$ cat config.mk
export PLATFORM = asap7
export DESIGN_NAME = alu_regfile_seq
export DESIGN_NICKNAME = d
export VERILOG_FILES = /design/src/rtl/alu_seq_pkg.sv /design/src/rtl/regfile_2r1w.sv /design/src/rtl/alu_regfile_seq.sv
export SDC_FILE = /design/constraint.sdc
export NUM_CORES = 1
export LEC_CHECK = 0
export BUFFER_PORTS_ARGS = -buffer_cell BUFx2_ASAP7_75t_R
export CORE_UTILIZATION = 57
export CORNER = WC
export DETAILED_ROUTE_END_ITERATION = 10
export PLACE_DENSITY = 0.79
export SKIP_CTS_REPAIR_TIMING = 1
export SLEW_MARGIN = 10
export SYNTH_ARGS = -nofsm -noshare
export SYNTH_HDL_FRONTEND = slang
export SYNTH_SLANG_ARGS = --single-unit
$ cat constraint.sdc
# times in ps, capacitances in fF
create_clock -name clk -period 1710 [get_ports clk]
set_clock_uncertainty 5 [all_clocks]
set_input_delay 256.5 -clock clk [delete_from_list [all_inputs] [get_ports clk]]
set_output_delay 256.5 -clock clk [all_outputs]
set_load 1 [all_outputs]
$ cat src/rtl/alu_seq_pkg.sv
// alu_seq_pkg: function codes, FSM states and flag layout shared by the sequential ALU slice
package alu_seq_pkg;
  localparam logic [2:0] FN_AND = 3'b000;
  localparam logic [2:0] FN_OR  = 3'b001;
  localparam logic [2:0] FN_ADD = 3'b010;
  localparam logic [2:0] FN_XOR = 3'b011;
  localparam logic [2:0] FN_SHL = 3'b100;
  localparam logic [2:0] FN_SHR = 3'b101;
  localparam logic [2:0] FN_SUB = 3'b110;
  localparam logic [2:0] FN_SLT = 3'b111;
  localparam int FLAG_V = 3;
  localparam int FLAG_C = 2;
  localparam int FLAG_Z = 1;
  localparam int FLAG_S = 0;
  typedef enum logic [1:0] {S_IDLE, S_EXEC, S_SHIFT, S_WB} state_t;
  function automatic logic is_shift(input logic [2:0] fn);
    return fn == FN_SHL || fn == FN_SHR;
  endfunction
  function automatic logic [3:0] mk_flags(input logic v, input logic c, input logic z, input logic s);
    logic [3:0] f;
    f = '0;
    f[FLAG_V] = v;
    f[FLAG_C] = c;
    f[FLAG_Z] = z;
    f[FLAG_S] = s;
    return f;
  endfunction
endpackage

$ cat src/rtl/regfile_2r1w.sv
// regfile_2r1w: NREG x DATA_W registers, two read ports plus debug port, one write port, r0 tied to zero
module regfile_2r1w #(
  parameter int DATA_W = 16,
  parameter int NREG   = 16,
  parameter int ADDR_W = $clog2(NREG)
) (
  input  logic              clk,
  input  logic              rst,
  input  logic [ADDR_W-1:0] ra1,
  input  logic [ADDR_W-1:0] ra2,
  input  logic [ADDR_W-1:0] dbg_addr,
  output logic [DATA_W-1:0] rd1,
  output logic [DATA_W-1:0] rd2,
  output logic [DATA_W-1:0] dbg_data,
  input  logic              we,
  input  logic [ADDR_W-1:0] wa,
  input  logic [DATA_W-1:0] wd
);
  logic [DATA_W-1:0] regs [NREG];
  always_ff @(posedge clk or posedge rst)
    if (rst) for (int i = 0; i < NREG; i++) regs[i] <= '0;
    else if (we && wa != '0) regs[wa] <= wd;
  assign rd1      = ra1 == '0 ? '0 : regs[ra1];
  assign rd2      = ra2 == '0 ? '0 : regs[ra2];
  assign dbg_data = dbg_addr == '0 ? '0 : regs[dbg_addr];
endmodule

$ cat src/rtl/alu_regfile_seq.sv
// alu_regfile_seq: handshaked ALU with multi-cycle shifts, write-back into a register file and V/C/Z/S flags
module alu_regfile_seq #(
  parameter int DATA_W  = 16,
  parameter int NREG    = 16,
  parameter int ADDR_W  = $clog2(NREG),
  parameter int SHAMT_W = $clog2(DATA_W)
) (
  input  logic              clk,
  input  logic              rst,
  input  logic              op_valid,
  output logic              op_ready,
  input  logic [2:0]        op_fn,
  input  logic [ADDR_W-1:0] op_rd,
  input  logic [ADDR_W-1:0] op_rs1,
  input  logic [ADDR_W-1:0] op_rs2,
  input  logic              op_use_imm,
  input  logic [DATA_W-1:0] op_imm,
  output logic              res_valid,
  output logic [DATA_W-1:0] res_data,
  output logic [3:0]        flags,
  input  logic [ADDR_W-1:0] dbg_addr,
  output logic [DATA_W-1:0] dbg_data
);
  import alu_seq_pkg::*;
  localparam int MSB = DATA_W - 1;
  state_t               state;
  logic [2:0]           fn;
  logic [ADDR_W-1:0]    rd;
  logic [DATA_W-1:0]    op1, op2, rs1_data, rs2_data, op2_in, alu_r;
  logic [SHAMT_W-1:0]   cnt, shamt;
  logic                 cbit, alu_c, alu_v, sub_v, add_v;
  logic [DATA_W:0]      sum, dif;
  regfile_2r1w #(.DATA_W(DATA_W), .NREG(NREG), .ADDR_W(ADDR_W)) u_rf (
    .clk(clk), .rst(rst), .ra1(op_rs1), .ra2(op_rs2), .dbg_addr(dbg_addr),
    .rd1(rs1_data), .rd2(rs2_data), .dbg_data(dbg_data),
    .we(state == S_WB), .wa(rd), .wd(res_data)
  );
  assign op_ready = state == S_IDLE;
  assign op2_in   = op_use_imm ? op_imm : rs2_data;
  assign shamt    = op2_in[SHAMT_W-1:0];
  assign sum      = {1'b0, op1} + {1'b0, op2};
  assign dif      = {1'b0, op1} - {1'b0, op2};
  assign add_v    = op1[MSB] == op2[MSB] && sum[MSB] != op1[MSB];
  assign sub_v    = op1[MSB] != op2[MSB] && dif[MSB] != op1[MSB];
  // shl/shr only reach EXEC with a zero amount, so they fall through to op1
  assign alu_r = fn == FN_AND ? op1 & op2 :
                 fn == FN_OR  ? op1 | op2 :
                 fn == FN_XOR ? op1 ^ op2 :
                 fn == FN_ADD ? sum[MSB:0] :
                 fn == FN_SUB ? dif[MSB:0] :
                 fn == FN_SLT ? {{(DATA_W-1){1'b0}}, $signed(op1) < $signed(op2)} : op1;
  assign alu_c = fn == FN_ADD ? sum[DATA_W] : (fn == FN_SUB || fn == FN_SLT) ? dif[DATA_W] : 1'b0;
  assign alu_v = fn == FN_ADD ? add_v : (fn == FN_SUB || fn == FN_SLT) ? sub_v : 1'b0;
  always_ff @(posedge clk or posedge rst)
    if (rst) begin
      state     <= S_IDLE;
      fn        <= '0;
      rd        <= '0;
      op1       <= '0;
      op2       <= '0;
      cnt       <= '0;
      cbit      <= 1'b0;
      res_valid <= 1'b0;
      res_data  <= '0;
      flags     <= '0;
    end else begin
      res_valid <= 1'b0;
      case (state)
        S_IDLE: if (op_valid) begin
          fn    <= op_fn;
          rd    <= op_rd;
          op1   <= rs1_data;
          op2   <= op2_in;
          cnt   <= shamt;
          cbit  <= 1'b0;
          state <= is_shift(op_fn) && shamt != '0 ? S_SHIFT : S_EXEC;
        end
        S_EXEC: begin
          res_data  <= alu_r;
          flags     <= mk_flags(alu_v, alu_c, alu_r == '0, alu_r[MSB]);
          res_valid <= 1'b1;
          state     <= S_WB;
        end
        S_SHIFT: if (cnt != '0) begin
          op1  <= fn == FN_SHL ? op1 << 1 : op1 >> 1;
          cbit <= fn == FN_SHL ? op1[MSB] : op1[0];
          cnt  <= cnt - 1'b1;
        end else begin
          res_data  <= op1;
          flags     <= mk_flags(1'b0, cbit, op1 == '0, op1[MSB]);
          res_valid <= 1'b1;
          state     <= S_WB;
        end
        default: state <= S_IDLE;
      endcase
    end
endmodule

$ cat asap7_excerpts/config.mk
# Excerpt of asap7/config.mk
# A value set with ?= is a default, which the design's own settings replace.
export DONT_USE_CELLS          = *x1p*_ASAP7* *xp*_ASAP7*
export DONT_USE_CELLS          += SDF* ICG*
export IO_PLACER_H             ?= M4
export IO_PLACER_V             ?= M5
export MIN_ROUTING_LAYER       ?= M2
export MIN_CLK_ROUTING_LAYER   ?= M4
export MAX_ROUTING_LAYER       ?= M7
$ cat asap7_excerpts/tech.lef
# Excerpt of asap7/lef/asap7_tech_1x_201209.lef
LAYER M1
  TYPE ROUTING ;
  DIRECTION VERTICAL ;
  PITCH 0.036 ;
  WIDTH 0.018 ;
END M1
LAYER M2
  TYPE ROUTING ;
  DIRECTION HORIZONTAL ;
  WIDTH 0.018 ;
  PITCH 0.045 0.036 ;
END M2
LAYER M3
  TYPE ROUTING ;
  DIRECTION VERTICAL ;
  PITCH 0.036 ;
  WIDTH 0.018 ;
END M3
LAYER M4
  TYPE ROUTING ;
  DIRECTION HORIZONTAL ;
  PITCH 0.048 ;
  WIDTH 0.024 ;
END M4
LAYER M5
  TYPE ROUTING ;
  DIRECTION VERTICAL ;
  PITCH 0.048 ;
  WIDTH 0.024 ;
END M5
LAYER M6
  TYPE ROUTING ;
  DIRECTION HORIZONTAL ;
  PITCH 0.064 ;
  WIDTH 0.032 ;
END M6
LAYER M7
  TYPE ROUTING ;
  DIRECTION VERTICAL ;
  PITCH 0.064 ;
  WIDTH 0.032 ;
  TYPE ROUTING ;
  DIRECTION VERTICAL ;
END M7
# Excerpt of asap7/lef/asap7sc7p5t_28_R_1x_220121a.lef
SITE asap7sc7p5t
  CLASS CORE ;
  SIZE 0.054 BY 0.270 ;
END asap7sc7p5t
$ cat asap7_excerpts/setRC.tcl
# Excerpt of asap7/setRC.tcl
# kohm/um and fF/um, for estimates until the routed wires are extracted.
set_layer_rc -layer M2 -resistance 4.62311E-02 -capacitance 1.84542E-01
set_layer_rc -layer M3 -resistance 3.63251E-02 -capacitance 1.53955E-01
set_layer_rc -layer M4 -resistance 2.03083E-02 -capacitance 1.89434E-01
set_layer_rc -layer M5 -resistance 1.93005E-02 -capacitance 1.71593E-01
set_layer_rc -layer M6 -resistance 1.18619E-02 -capacitance 1.76146E-01
set_layer_rc -layer M7 -resistance 1.25311E-02 -capacitance 1.47030E-01
set_wire_rc -signal -resistance 3.23151E-02 -capacitance 1.73323E-01
set_wire_rc -clock -resistance 5.13971E-02 -capacitance 1.44549E-01
$ cat asap7_excerpts/cells.lib
/* Excerpt of the cell library that the flow read, with its values unchanged. Cells: for some kinds
   of gate, the type with the most total area after synthesis of the first run. It also covers part
   of the worst setup path after layout of the first run. Some of that path's arcs have their delay
   table, with only the index points near the path's slews and loads. Of an arc's conditions, only
   those that set its delay on the path are kept. Further tables are examples, with their first few
   index points only. Units and nominal conditions, the same in each file, are given once.
   Everything else is left out. */
/* asap7/lib/NLDM/asap7sc7p5t_AO_RVT_SS_nldm_211120.lib.gz */
library (asap7sc7p5t_AO_RVT_SS_nldm_211120) {
  delay_model : table_lookup;
  capacitive_load_unit (1,ff);
  leakage_power_unit : "1pW";
  time_unit : "1ps";
  voltage_unit : "1V";
  nom_temperature : 100;
  nom_voltage : 0.63;
  operating_conditions (PVT_0P63V_100C) {
    process : 1;
    temperature : 100;
    voltage : 0.63;
  }
  lu_table_template (delay_template_7x7_x1) {
    variable_1 : input_net_transition;
    variable_2 : total_output_net_capacitance;
  }
  cell (AO21x1_ASAP7_75t_R) {
    area : 0.08748;
    leakage_power () {
      value : 1595.57;
    }
    pin (Y) {
      direction : output;
      function : "(A1 * A2) + (B)";
    }
    pin (A1) {
      direction : input;
      capacitance : 0.514506;
      rise_capacitance : 0.514506;
      fall_capacitance : 0.50706;
    }
    pin (A2) {
      direction : input;
      capacitance : 0.528252;
      rise_capacitance : 0.528014;
      fall_capacitance : 0.528252;
    }
    pin (B) {
      direction : input;
      capacitance : 0.529141;
      rise_capacitance : 0.525341;
      fall_capacitance : 0.529141;
    }
  }
  cell (AO33x2_ASAP7_75t_R) {
    area : 0.1458;
    pin (Y) {
      direction : output;
      function : "(A1 * A2 * A3) + (B1 * B2 * B3)";
      timing () {
        related_pin : "A2";
        timing_sense : positive_unate;
        timing_type : combinational;
        when : "(A1 * A3 * B1 * B2 * !B3)";
        cell_fall (delay_template_7x7_x1) {
          index_1 ("10, 20, 40, 80");
          index_2 ("1.44, 2.88, 5.76");
          values ( \
            "61.6973, 68.2571, 78.512", \
            "64.2673, 70.8269, 81.05", \
            "69.2675, 75.8285, 86.0987", \
            "79.2304, 85.7734, 96.0103" \
          );
        }
      }
    }
    pin (A1) {
      direction : input;
      capacitance : 0.457158;
      rise_capacitance : 0.454522;
      fall_capacitance : 0.457158;
    }
    pin (A2) {
      direction : input;
      capacitance : 0.395074;
      rise_capacitance : 0.395074;
      fall_capacitance : 0.392174;
    }
    pin (A3) {
      direction : input;
      capacitance : 0.428775;
      rise_capacitance : 0.428775;
      fall_capacitance : 0.424403;
    }
    pin (B1) {
      direction : input;
      capacitance : 0.49015;
      rise_capacitance : 0.49015;
      fall_capacitance : 0.490097;
    }
    pin (B2) {
      direction : input;
      capacitance : 0.432394;
      rise_capacitance : 0.432394;
      fall_capacitance : 0.427358;
    }
    pin (B3) {
      direction : input;
      capacitance : 0.453133;
      rise_capacitance : 0.453133;
      fall_capacitance : 0.447244;
    }
  }
}
/* asap7/lib/NLDM/asap7sc7p5t_INVBUF_RVT_SS_nldm_220122.lib.gz */
library (asap7sc7p5t_INVBUF_RVT_SS_nldm_211120) {
  lu_table_template (delay_template_7x7_x1) {
    variable_1 : input_net_transition;
    variable_2 : total_output_net_capacitance;
  }
  cell (BUFx2_ASAP7_75t_R) {
    area : 0.0729;
    pin (Y) {
      direction : output;
      function : "A";
      timing () {
        related_pin : "A";
        timing_sense : positive_unate;
        timing_type : combinational;
        cell_fall (delay_template_7x7_x1) {
          index_1 ("10, 20, 40, 80, 160");
          index_2 ("1.44, 2.88, 5.76, 11.52, 23.04");
          values ( \
            "29.3422, 33.9744, 41.8852, 56.3616, 84.4575", \
            "32.9584, 37.607, 45.5072, 60.0092, 88.1342", \
            "39.9892, 44.6455, 52.5143, 66.8659, 94.9252", \
            "51.0861, 56.051, 64.2226, 78.8034, 106.827", \
            "65.5947, 71.0918, 79.6918, 94.6481, 122.853" \
          );
        }
      }
    }
    pin (A) {
      direction : input;
      capacitance : 0.5065;
      rise_capacitance : 0.5065;
      fall_capacitance : 0.506375;
    }
  }
  cell (BUFx3_ASAP7_75t_R) {
    area : 0.08748;
    pin (Y) {
      direction : output;
      function : "A";
      timing () {
        related_pin : "A";
        timing_sense : positive_unate;
        timing_type : combinational;
        cell_rise (delay_template_7x7_x1) {
          index_1 ("5, 10");
          index_2 ("11.52, 23.04, 46.08, 92.16");
          values ( \
            "44.7256, 69.5331, 118.873, 217.384", \
            "46.5008, 71.3093, 120.657, 219.173" \
          );
        }
      }
    }
    pin (A) {
      direction : input;
      capacitance : 0.587707;
      rise_capacitance : 0.587656;
      fall_capacitance : 0.587707;
    }
  }
  cell (INVx2_ASAP7_75t_R) {
    area : 0.05832;
    pin (Y) {
      direction : output;
      function : "!A";
      timing () {
        related_pin : "A";
        timing_sense : negative_unate;
        timing_type : combinational;
        cell_fall (delay_template_7x7_x1) {
          index_1 ("80, 160");
          index_2 ("23.04, 46.08");
          values ( \
            "88.9141, 143.928", \
            "119.386, 175.811" \
          );
        }
      }
    }
    pin (A) {
      direction : input;
      capacitance : 1.10936;
      rise_capacitance : 1.10936;
      fall_capacitance : 1.10765;
    }
  }
}
/* asap7/lib/NLDM/asap7sc7p5t_OA_RVT_SS_nldm_211120.lib.gz */
library (asap7sc7p5t_OA_RVT_SS_nldm_211120) {
  lu_table_template (delay_template_7x7_x1) {
    variable_1 : input_net_transition;
    variable_2 : total_output_net_capacitance;
  }
  cell (OA211x2_ASAP7_75t_R) {
    area : 0.11664;
    leakage_power () {
      value : 2244.72;
    }
    pin (Y) {
      direction : output;
      function : "(A1 * B * C) + (A2 * B * C)";
      timing () {
        related_pin : "B";
        timing_sense : positive_unate;
        timing_type : combinational;
        when : "(A1 * A2 * C)";
        cell_fall (delay_template_7x7_x1) {
          index_1 ("80, 160, 320");
          index_2 ("1.44, 2.88");
          values ( \
            "79.7972, 85.8514", \
            "105.545, 112.206", \
            "141.372, 148.87" \
          );
        }
      }
    }
    pin (A1) {
      direction : input;
      capacitance : 0.452518;
      rise_capacitance : 0.450054;
      fall_capacitance : 0.452518;
    }
    pin (A2) {
      direction : input;
      capacitance : 0.481403;
      rise_capacitance : 0.481403;
      fall_capacitance : 0.480953;
    }
    pin (B) {
      direction : input;
      capacitance : 0.364942;
      rise_capacitance : 0.364942;
      fall_capacitance : 0.359935;
    }
    pin (C) {
      direction : input;
      capacitance : 0.375156;
      rise_capacitance : 0.375156;
      fall_capacitance : 0.368269;
    }
  }
}
/* asap7/lib/NLDM/asap7sc7p5t_SEQ_RVT_SS_nldm_220123.lib */
library (asap7sc7p5t_SEQ_RVT_SS_nldm_220123) {
  power_lut_template (passive_power_template_7x1) {
    variable_1 : input_transition_time;
  }
  cell (DFFASRHQNx1_ASAP7_75t_R) {
    area : 0.37908;
    leakage_power () {
      value : 4004.39;
    }
    pin (QN) {
      direction : output;
      function : "IQN";
    }
    pin (CLK) {
      direction : input;
      capacitance : 0.433982;
      rise_capacitance : 0.433982;
      fall_capacitance : 0.433396;
      internal_power () {
        when : "(!D * !RESETN * !SETN * !QN)";
        rise_power (passive_power_template_7x1) {
          index_1 ("5, 10, 20");
          values ( \
            "0.212268, 0.210696, 0.208206" \
          );
        }
      }
    }
    pin (D) {
      direction : input;
      capacitance : 0.527811;
      rise_capacitance : 0.527811;
      fall_capacitance : 0.521693;
    }
    pin (RESETN) {
      direction : input;
      capacitance : 0.704025;
      rise_capacitance : 0.704025;
      fall_capacitance : 0.701066;
    }
    pin (SETN) {
      direction : input;
      capacitance : 1.02641;
      rise_capacitance : 1.02641;
      fall_capacitance : 1.0259;
    }
    ff (IQN,IQNN) {
      clear : "!SETN";
      clocked_on : "CLK";
      next_state : "!D";
      preset : "!RESETN";
    }
  }
}
/* asap7/lib/NLDM/asap7sc7p5t_SIMPLE_RVT_SS_nldm_211120.lib.gz */
library (asap7sc7p5t_SIMPLE_RVT_SS_nldm_211120) {
  lu_table_template (delay_template_7x7_x1) {
    variable_1 : input_net_transition;
    variable_2 : total_output_net_capacitance;
  }
  cell (NAND2x1_ASAP7_75t_R) {
    area : 0.08748;
    leakage_power () {
      value : 1019.9;
    }
    pin (Y) {
      direction : output;
      function : "(!A) + (!B)";
    }
    pin (A) {
      direction : input;
      capacitance : 0.924899;
      rise_capacitance : 0.924899;
      fall_capacitance : 0.89242;
    }
    pin (B) {
      direction : input;
      capacitance : 0.924444;
      rise_capacitance : 0.924352;
      fall_capacitance : 0.924444;
    }
  }
  cell (OR3x1_ASAP7_75t_R) {
    area : 0.08748;
    pin (Y) {
      direction : output;
      function : "(A) + (B) + (C)";
      timing () {
        related_pin : "B";
        timing_sense : positive_unate;
        timing_type : combinational;
        cell_fall (delay_template_7x7_x1) {
          index_1 ("20, 40");
          index_2 ("0.72, 1.44, 2.88");
          values ( \
            "45.6194, 51.1394, 60.1678", \
            "49.9718, 55.5064, 64.4964" \
          );
        }
      }
    }
    pin (A) {
      direction : input;
      capacitance : 0.549179;
      rise_capacitance : 0.549179;
      fall_capacitance : 0.548439;
    }
    pin (B) {
      direction : input;
      capacitance : 0.510903;
      rise_capacitance : 0.504309;
      fall_capacitance : 0.510903;
    }
    pin (C) {
      direction : input;
      capacitance : 0.511424;
      rise_capacitance : 0.50249;
      fall_capacitance : 0.511424;
    }
  }
}
### Cells and area after synthesis of the first run, for the excerpt's cell types

Cells by type
* DFFASRHQNx1: count 306, area of all instances 115.998 µm²
* OA211x2: count 368, area of all instances 42.924 µm²
* NAND2x1: count 488, area of all instances 42.690 µm²
* AO21x1: count 257, area of all instances 22.482 µm²
* BUFx2: count 265, area of all instances 19.318 µm²
* OR3x1: count 188, area of all instances 16.446 µm²
* AO33x2: count 12, area of all instances 1.750 µm²
* BUFx3: count 5, area of all instances 0.437 µm²
* types not in the excerpt (41): count 983, area of all instances 92.364 µm²
* all cells: count 2872, area of all instances 354.411 µm²

### Worst setup path after layout of the first run, arc by arc

Loads are pin plus wire capacitance. Wire resistance can move a delay away from a plain table lookup.

* path type: input to output
* input arrival: 256.5 ps

Arc by arc
* BUFx3: timing arc A -> Y, transitions rise -> rise, wire delay to the input 0.0 ps, input transition 0.1 ps, fanout 37, load 29.58 fF, arc delay 76.1 ps, output arrival 332.6 ps
* INVx2: timing arc A -> Y, transitions rise -> fall, wire delay to the input 3.3 ps, input transition 159.1 ps, fanout 32, load 23.58 fF, arc delay 117.8 ps, output arrival 453.8 ps
* BUFx2: timing arc A -> Y, transitions fall -> fall, wire delay to the input 6.3 ps, input transition 151.1 ps, fanout 30, load 21.55 fF, arc delay 110.6 ps, output arrival 570.6 ps
* OA211x2: timing arc B -> Y, transitions fall -> fall, wire delay to the input 9.7 ps, input transition 132.1 ps, fanout 1, load 0.58 fF, arc delay 92.7 ps, output arrival 673.1 ps
* OR3x1: timing arc B -> Y, transitions fall -> fall, wire delay to the input 0.0 ps, input transition 23.0 ps, fanout 1, load 0.64 fF, arc delay 45.6 ps, output arrival 718.7 ps
* AO33x2: timing arc A2 -> Y, transitions fall -> fall, wire delay to the input 0.0 ps, input transition 22.2 ps, fanout 1, load 1.83 fF, arc delay 66.5 ps, output arrival 785.3 ps
* BUFx2: timing arc A -> Y, transitions fall -> fall, wire delay to the input 0.3 ps, input transition 27.8 ps, fanout 1, load 1.23 fF, arc delay 35.0 ps, output arrival 820.6 ps

* data arrival time: 820.7 ps
* required time: 1448.5 ps
* slack: 627.8 ps

==> results of run 1 <==
==> layout make-up <==
type                       instances  area share (%)
clock buffer                      28            2.03
tap                              184            1.44
tie                              306            3.60
multi-input combinational       2049            55.7
timing repair buffer             134            2.87
sequential                       306            31.2
inverter                         237            2.85
clock inverter                     5           0.251
==> cell usage in the layout, fill, tap and decap left out, drive strengths merged, types with 3 or more instances in the layout <==
cell type and instances:
NAND2 488, OA211 368, OA21 338, DFFASRHQN 306, TIEHI 306, AO21 258
INV 240, OR3 188, BUF 162, AND3 64, AND2 41, AO221 39
NOR2 38, MAJ 30, OR2 25, XNOR2 24, AO32 22, OAI21 20
AOI21 20, OR4 12, AO33 12, AND4 12, OAI22 8, XOR2 6
AOI22 6, OA22 6, AO22 4, AND5 4, AOI211 3, FA 3
==> metrics by stage <==
step                area (um^2)  hold WS [ps]  total power [mW]  setup WS (ps)  util, %
floorplan                   368          73.9              1.05            716        -
global placement            363          77.2              1.13            660     58.7
detailed placement          363          78.2              1.14            653     58.7
CTS                         371          77.8              1.28            654     60.1
global route                371          78.4              1.33            627     60.1
finish                      371          77.8              1.30            628     60.1
==> registers in the layout (all words and copies together) (netlist names) <==
signal	cells
u_rf.regs	240
op1	16
state	2
cnt	4
res_valid	1
fn	3
op2	16
flags	4
rd	4
res_data	15
cbit	1
==> worst min path at each step <==
stage | startpoint | to | depth (start not counted)
after CTS | flags[2] | flags[2] | 1
after global routing | flags[2] | flags[2] | 1
after detailed placement | flags[2] | flags[2] | 1
final | flags[2] | flags[2] | 1
after global placement | cbit | cbit | 1
after floorplan | cbit | cbit | 1
==> power groups by stage <==
stage          registers [mW]  clock network [mW]  logic (mW)
3_3_place_gp            0.394                   0       0.737
6_report                0.395               0.137       0.764
2_1_floorplan           0.367                   0       0.680
5_1_grt                 0.400               0.142       0.787
4_1_cts                 0.393               0.136       0.750
3_5_place_dp            0.396                   0       0.746
==> worst reg2reg max path: cells and delay by family, from the launching register on <==
family / cells / stage delay, ps
compound gates: 6 / 279
fa+ha+maj: 6 / 327
flops: 1 / 129
simple gates: 3 / 160
==> per-layer routing <==
layer,up-vias,wire length [um],global-route usage [%]
M2,16500,2950,38.8
M4,378,2220,6.57
M7,-,0,0
M1,10200,-,-
M3,3651,5140,34.8
M5,12,383,3.50
M6,0,8,0
==> logic make-up after synthesis <==
group / synth area share, %
fa+ha+maj: 1.28
flops: 32.7
xor+xnor: 1.37
simple gates: 21.8
compound gates: 33.9
buf+inv: 8.85
other cells: 0.0123
==> flow_summary_export.csv, run 1 <==
group,metric,value,unit
drt,avgRoutedWirePerCell,3.30,um
power,vdd_drop_max,1.23,mV
synthesis,synth_top_area_share,32.7,%
power,p_per_area,3490,nW/um^2
clock_network,clockBufferDepth,3,
worst_setup_path,cp-end-kind,"output pin",
global_routing,grt_overflow,0,
status,outcome,"finished, final reports clean",
worst_setup_path,r2r_end,"flags[1]",
worst_setup_path,worstPathRequired,1449,ps
synthesis,synth_flop_cell,"DFFASRHQNx1",
clock_network,numCtsBuffers,20,
worst_setup_path,crit_type,"input port to output pin",
worst_setup_path,worstSetupStartpoint,"dbg_addr[1]",
synthesis,ys_ff_latch,306,
synthesis,ys_top_cells_by_count,"NAND2x1 (488), OA211x2 (368), OA21x2 (338)",
sta,tns,0,ps
layout,antenna_cells,0,
worst_setup_path,cp_common_cell,"BUFx2",
power,p_int,0.756,mW
worst_setup_path,start_kind,"input port",
drt,post-route-drc-count,0,
worst_setup_path,reg2reg_from,"op1[0]",
global_routing,grt_max_degree,107,
floorplan,initial_core_util,57.3,%
clock_network,clockRootBuffer,"BUFx8",
clock_network,cts_tree,"done",
layout,fin_cells,3249,
drt,drt_first_pass_iters,5,
layout,area_delta_synth_final,4.82,%
layout,final_nets,3096,
power,switching_power,0.538,mW
sta,report.final.slew_viol_count,0,
drt,vias_per_cell,9.44,
layout,final_layout_size_suffix_gt1_share,33.8,%
placed_design,dpl.hpwl,6940,um
sta,slew_headroom,11.9,%
drt,ant_nets,0,
global_routing,grt_pass1_vias,25700,
power,pwr-share-clk,10.6,%
worst_setup_path,r2r_setup_slack,773,ps
floorplan,die_w,26.9,um
sta,setup_viol,0,
global_routing,grt_pass1_wl,15600,um
layout,fillers,3246,
worst_setup_path,arrival,821,ps
power,swShare,41.5,%
placed_design,dp.cells,3216,
synthesis,synthCells,2872,
worst_setup_path,cp_max_fo,37,
synthesis,syn_area_per_cell,0.123,um^2
synthesis,synth_warnings,1,
clock_network,h-tree-depth,1,
synthesis,yosys.cell_count.top_type,"NAND2x1",
worst_setup_path,cpPeakStageDelay,118,ps
sta,fin_crit_sh,63.3,%
drt,routed_wl,10700,um
placed_design,io_buffers,76,
sta,hold_violations,0,
worst_setup_path,cpMaxStageDelayCell,"INVx2",
worst_setup_path,cp.depth,7,
power,seqPwrFrac,30.5,%
sta,worst_pin_slew,282,ps
drt,route.vias.total,30700,
synthesis,ys_seq_area_share,32.7,%
clock_network,clk_latency,135,ps
power,comb_power_share,58.9,%
worst_setup_path,cp_num_buf_inv,4,
floorplan,fp.dieArea,725,um^2
worst_setup_path,cp_top_family,"buffers and inverters",
worst_setup_path,critPathCapture,"dbg_data[14]",
layout,multiInputGateArea,207,um^2
global_routing,grt_use_total,17.1,%
worst_setup_path,rr_worst_depth,15,
power,power.leakage,3350,nW
synthesis,syn_area,354,um^2
sta,rsz0062_at_grt,"false",
synthesis,yosysTopAreaCell,"DFFASRHQNx1",
floorplan,ios,77,
synthesis,synth-async-reset-ratio,100,%
drt,drtIter0Drc,1268,
sta,layout_min_cycle_time,1082,ps
worst_hold_path,hp-class,"flip-flop to flip-flop",
floorplan,row_count,92,
sta,max_freq,0.924,GHz
placed_design,gp_congestion,0.641,
synthesis,synth_cell_types,49,
clock_network,cts.sinks,306,
clock_network,clkTransAtPathRegs,24,ps
floorplan,core,618,um^2
layout,seq_area,116,um^2
floorplan,die_h,26.9,um
worst_setup_path,crit_chain,"BUFx3 > INVx2 > BUFx2 > OA211x2 > OR3x1 > AO33x2 > BUFx2",
synthesis,synth_area_leaders,"DFFASRHQNx1 (33%), OA211x2 (12%), NAND2x1 (12%)",
flow_run,drv_cap,0,
No activity file was read; power rests on OpenSTA's default activity.
==> run 2: changes to the inputs <==
--- a/config.mk
+++ b/config.mk
@@ -6,7 +6,7 @@
 export NUM_CORES = 1
 export LEC_CHECK = 0
 export BUFFER_PORTS_ARGS = -buffer_cell BUFx2_ASAP7_75t_R
-export CORE_UTILIZATION = 57
+export CORE_UTILIZATION = 60
 export CORNER = WC
 export DETAILED_ROUTE_END_ITERATION = 10
 export PLACE_DENSITY = 0.79
==> constraint.sdc (replaced) <==
# times in ps, capacitances in fF
create_clock -name clk -period 1120 [get_ports clk]
set_clock_uncertainty 5 [all_clocks]
set_input_delay 168 -clock clk [delete_from_list [all_inputs] [get_ports clk]]
set_output_delay 168 -clock clk [all_outputs]
set_load 1 [all_outputs]
==> run 2 against run 1 <==
Effect of this change:
- cell area is 0.26% higher
- combinational power is 52% higher
- clock power is 53% higher
- core utilization is 3.9 points higher
- global-route usage is 0.75 points higher
- critical path type is now flip-flop to flip-flop
- largest power group unchanged
==> flow_summary_export.csv, run 2 (synthesis results as in run 1) <==
group,metric,value,unit
worst_setup_path,cp_top_family,"adder cells",
sta,fin_crit_sh,80.9,%
drt,drt_first_pass_iters,6,
drt,drtIter0Drc,1112,
sta,tns,0,ps
sta,layout_min_cycle_time,906,ps
drt,avgRoutedWirePerCell,3.29,um
layout,final_layout_size_suffix_gt1_share,34.0,%
sta,hold_violations,0,
layout,largest_reg_flops,240,
sta,slew_headroom,6.29,%
drt,route.vias.total,30600,
floorplan,die_h,26.3,um
floorplan,core,583,um^2
layout,final_common_cell,"NAND2x1",
global_routing,grt_max_degree,96,
placed_design,gp_congestion,0.644,
worst_setup_path,cp-end-kind,"flip-flop",
clock_network,clkTransAtPathRegs,26,ps
layout,reg_top3,"u_rf.regs (240), op1 (16), op2 (16)",
sta,report.final.slew_viol_count,0,
worst_setup_path,cp_common_cell,"MAJx2",
global_routing,grt_use_total,17.8,%
clock_network,numCtsBuffers,20,
placed_design,io_buffers,76,
layout,top_register,"u_rf.regs",
worst_setup_path,crit_type,"flip-flop to flip-flop",
layout,seq_area,116,um^2
clock_network,cts_tree,"done",
power,p_per_area,5320,nW/um^2
worst_setup_path,start_kind,"flip-flop",
worst_setup_path,worstPathRequired,1211,ps
power,power.leakage,3370,nW
layout,final_nets,3105,
worst_setup_path,cpMaxStageDelayCell,"DFFASRHQNx1",
sta,whs,63.8,ps
sta,max_freq,1.10,GHz
worst_setup_path,cp_max_fo,6,
placed_design,dpl.hpwl,6950,um
layout,antenna_cells,0,
worst_setup_path,cp_num_buf_inv,0,
layout,fillers,3108,
layout,mostFrequentLayoutCells,"NAND2x1 (488), OA211x2 (368), OA21x2 (338)",
floorplan,initial_core_util,60.8,%
clock_network,clockRootBuffer,"BUFx8",
status,outcome,"finished, final reports clean",
drt,post-route-drc-count,0,
global_routing,grt_pass1_wl,15500,um
power,vdd_drop_max,2.17,mV
worst_setup_path,cpPeakStageDelay,118,ps
layout,area_delta_synth_final,5.10,%
worst_setup_path,arrival,997,ps
global_routing,grt_pass1_vias,26100,
drt,ant_nets,0,
floorplan,row_count,89,
sta,setup_viol,0,
drt,vias_per_cell,9.41,
sta,worst_pin_slew,300,ps
floorplan,die_w,26.3,um
flow_run,drv_cap,0,
sta,rsz0062_at_grt,"false",
layout,multiInputGateArea,207,um^2
clock_network,clockBufferDepth,3,
clock_network,cts.sinks,306,
floorplan,ios,77,
global_routing,grt_overflow,0,
worst_setup_path,crit_chain,"OR2x2 > FAx1 > FAx1 > MAJx2 > MAJx2 > OA21x2 > OA221x2 > MAJx2 > MAJx2 > OR3x1 > OA211x2 > AO221x1 > OAI21x1 > AND5x2 > AO221x2",
floorplan,fp.dieArea,692,um^2
drt,routed_wl,10700,um
worst_hold_path,hp-class,"input port to flip-flop",
clock_network,h-tree-depth,1,
clock_network,clk_latency,132,ps
[run 2: cell count changes in the layout (fill, tap and decap cells not counted), moves of 2 or more]
| cell | change |
|---|---|
| BUFx6f | +3 |
| INVx6 | +2 |
| BUFx5 | +2 |
| INVx8 | +2 |
| BUFx2 | +6 |
[run 2: final cells by class]
class,count,area share [%]
tie cells,306,3.59
multi-input cells,2049,55.6
inverters,237,2.85
well taps,178,1.39
repair buffers,143,3.12
clock inverters,9,0.388
flip-flops and latches,306,31.1
clock buffers,27,1.94
[run 2: power breakdown]
| part | switching [mW] | leakage (nW) | total [mW] | internal (mW) |
|---|---|---|---|---|
| Sequential | 0.161 | 734 | 0.607 | 0.445 |
| Combinational | 0.563 | 2470 | 1.16 | 0.598 |
| Clock | 0.0998 | 173 | 0.210 | 0.110 |
[run 2: per-layer routing]
layer | vias to the layer above | share of wire, % | wire length (um) | global-route usage, %
M3 | 3601 | 49 | 5240 | 36.9
M6 | 0 | 0.094 | 10 | 0
M1 | 10200 | - | - | -
M5 | 15 | 2.8 | 303 | 2.88
M4 | 346 | 21 | 2210 | 6.56
M7 | - | 0 | 0 | 0
M2 | 16500 | 27 | 2930 | 40.8
[run 2: path summary, 6_finish.rpt]
kind                               start             to  slack, ps  cells after the start
worst min register to register  flags[2]       flags[2]         78                      1
worst max register to register    op1[0]       flags[1]        214                     15
min in group asynchronous            rst  u_rf.regs[41]         66                      2
worst min-delay path            op_fn[0]          fn[0]         64                      2
worst max-delay path              op1[0]       flags[1]        214                     15
max in group asynchronous            rst         op1[0]        821                      3
[run 2: worst reg2reg max path: stages, from the launching register on]
cell	delay, ps
DFFASRHQNx1	118
OR2x2	51
FAx1	63
FAx1	68
MAJx2	58
MAJx2	48
OA21x2	46
OA221x2	58
MAJx2	46
MAJx2	46
OR3x1	46
OA211x2	54
AO221x1	48
OAI21x1	19
AND5x2	58
AO221x2	40
[run 2: stage by stage]
step	util [%]	power, mW	setup slack, ps	area (um^2)	std cells
6_report	63.9	1.98	214	372	3255
5_1_grt	63.9	2.03	192	372	3255
4_1_cts	63.9	1.95	220	372	3255
3_5_place_dp	62.4	1.74	227	364	3219
3_3_place_gp	62.4	1.73	226	364	3219
2_1_floorplan	-	1.60	214	368	3177
==> run 3: changes to the inputs <==
--- a/config.mk
+++ b/config.mk
@@ -6,7 +6,7 @@
 export NUM_CORES = 1
 export LEC_CHECK = 0
 export BUFFER_PORTS_ARGS = -buffer_cell BUFx2_ASAP7_75t_R
-export CORE_UTILIZATION = 60
+export CORE_UTILIZATION = 57
 export CORNER = WC
 export DETAILED_ROUTE_END_ITERATION = 10
 export PLACE_DENSITY = 0.79
==> constraint.sdc (replaced) <==
# times in ps, capacitances in fF
create_clock -name clk -period 800 [get_ports clk]
set_clock_uncertainty 5 [all_clocks]
set_input_delay 120 -clock clk [delete_from_list [all_inputs] [get_ports clk]]
set_output_delay 120 -clock clk [all_outputs]
set_load 1 [all_outputs]
==> run 3 against run 2 <==
Effect of this change:
- the flow now finishes with violations (negative setup slack)
- power increased by 42%
- via count up 1.5%
- combinational power grew 47%
- die area increased by 4.9%
- count of clock-buffer cells in the layout grew 2
- global-route usage decreased by 0.43 points
- clock power increased by 37%
- setup slack got worse by 250 ps
- routed wire length is 2.4% higher
- core utilization down 2.8 points
- highest routed layer is now M7
==> flow_summary_export.csv, run 3 (synthesis results as in run 1) <==
group,metric,value,unit
floorplan,initial_core_util,57.3,%
layout,final_area,378,um^2
global_routing,grt_use_total,17.4,%
layout,fin_cells,3332,
floorplan,ios,77,
sta,fin_crit_sh,105,%
status,failed_checks,"negative setup slack",
worst_setup_path,worstSetupStartpoint,"op1[0]",
clock_network,clk_latency,139,ps
placed_design,io_buffers,76,
clock_network,clkTransAtPathRegs,24,ps
sta,rsz0062_at_grt,"true",
drt,avgRoutedWirePerCell,3.29,um
layout,top_register,"u_rf.regs",
placed_design,dp.cells,3291,
worst_setup_path,crit_chain,"OR2x2 > FAx1 > FAx1 > MAJx2 > MAJx2 > OA21x2 > OA221x2 > MAJx2 > MAJx2 > OR3x1 > OA211x2 > AO221x1 > OAI21x1 > AND5x2 > AO221x2",
drt,drt_first_pass_iters,4,
power,swShare,41.3,%
worst_setup_path,crit_type,"flip-flop to flip-flop",
clock_network,cts_tree,"done",
drt,post-route-drc-count,0,
worst_setup_path,worstPathRequired,897,ps
sta,hold_violations,0,
global_routing,m2_usage,39.3,%
global_routing,top_usage_layer,"M2",
power,vdd_drop_max,3.02,mV
layout,mostFrequentLayoutCells,"NAND2x1 (487), OA211x2 (368), OA21x2 (338)",
sta,whs,4.73,ps
floorplan,core,618,um^2
sta,report.final.slew_viol_count,0,
worst_setup_path,cpPeakStageDelay,94,ps
floorplan,die_h,26.9,um
worst_setup_path,cp-end-kind,"flip-flop",
clock_network,clockRootBuffer,"BUFx8",
drt,vias_per_cell,9.33,
power,seqPwrFrac,29.1,%
global_routing,use_m4,7.02,%
worst_setup_path,cp_max_fo,3,
global_routing,grt_max_degree,89,
clock_network,cts.sinks,306,
clock_network,clockBufferDepth,3,
clock_network,h-tree-depth,1,
worst_setup_path,cpMaxStageDelayCell,"DFFASRHQNx1",
status,outcome,"finished with violations",
global_routing,grt_pass1_wl,15800,um
drt,route.vias.total,31100,
sta,final.setup.worst_slack,-38.1,ps
placed_design,pre_cts_ws,-33.2,ps
worst_setup_path,cp_common_cell,"MAJx2",
sta,tns,-54.2,ps
sta,max_freq,1.19,GHz
power,p_int,1.65,mW
clock_network,numCtsBuffers,20,
power,pwr-share-clk,10.3,%
global_routing,grt_util_m3,34.8,%
global_routing,grt_overflow,0,
global_routing,grt_pass1_vias,26400,
layout,largest_reg_flops,240,
layout,reg_top3,"u_rf.regs (240), op1 (16), op2 (16)",
sta,setup_viol,2,
layout,final_util,61.1,%
worst_hold_path,hp-class,"input port to async pin",
worst_setup_path,start_kind,"flip-flop",
power,finalPower,2.81,mW
floorplan,fp.dieArea,725,um^2
floorplan,die_w,26.9,um
layout,final_common_cell,"NAND2x1",
drt,drtIter0Drc,1212,
layout,area_delta_synth_final,6.64,%
power,switching_power,1.16,mW
floorplan,row_count,92,
worst_setup_path,reg2reg_from,"op1[0]",
flow_run,drv_cap,0,
placed_design,place_area,369,um^2
placed_design,dpl.hpwl,7220,um
drt,routed_wl,11000,um
sta,worst_pin_slew,290,ps
worst_setup_path,arrival,935,ps
power,p_per_area,7430,nW/um^2
worst_setup_path,r2r_setup_slack,-38,ps
sta,layout_min_cycle_time,838,ps
power,comb_power_share,60.6,%
layout,final_nets,3178,
layout,final_layout_size_suffix_gt1_share,35.6,%
power,power.leakage,3460,nW
layout,antenna_cells,0,
placed_design,gp_congestion,0.641,
sta,slew_headroom,9.26,%
drt,ant_nets,0,
run 3: changes by cell type in the layout (fill, tap and decap cells not counted), sizes merged:
cell,change
CKINVDC,-1
INV,-3
BUF,+75
run 3: cell type report:
| class | instances | area (um^2) |
|---|---|---|
| multi-input cells | 2049 | 207 |
| clock buffers | 29 | 7.30 |
| tie cells | 306 | 13.4 |
| clock inverters | 5 | 0.744 |
| repair buffers | 216 | 17.4 |
| inverters | 237 | 10.7 |
| fillers | 3253 | 240 |
| well taps | 184 | 5.37 |
| flip-flops and latches | 306 | 116 |
run 3: path summary, 6_finish.rpt:
| check | cells past startpoint | end |
|---|---|---|
| worst min register to register | 1 | cbit |
| worst max register to register | 15 | flags[1] |
| max in group asynchronous | 3 | u_rf.regs[98] |
| worst min-delay path | 2 | u_rf.regs[57] |
| min in group clk | 2 | fn[0] |
| worst max-delay path | 15 | flags[1] |
run 3: critical path: cells and delay by family, from the launching register on:
| kind | cells | cell delay (ps) |
|---|---|---|
| flops | 1 | 94 |
| compound gates | 6 | 258 |
| fa+ha+maj | 6 | 304 |
| simple gates | 3 | 143 |
run 3: layer usage:
layer / part of all wire [%] / vias to the layer above / wire (um)
M5: 4.0 / 14 / 438
M3: 47 / 3803 / 5200
M7: 0.018 / - / 2
M2: 27 / 16600 / 2910
M6: 0.14 / 2 / 15
M1: - / 10300 / -
M4: 22 / 377 / 2390
run 3: power groups by stage:
stage          Sequential (mW)  Combinational (mW)  Clock [mW]
3_5_place_dp             0.821                1.66           0
6_report                 0.818                1.70       0.288
4_1_cts                  0.815                1.66       0.286
5_1_grt                  0.829                1.76       0.297
2_1_floorplan            0.782                1.45           0
3_3_place_gp             0.817                1.63           0
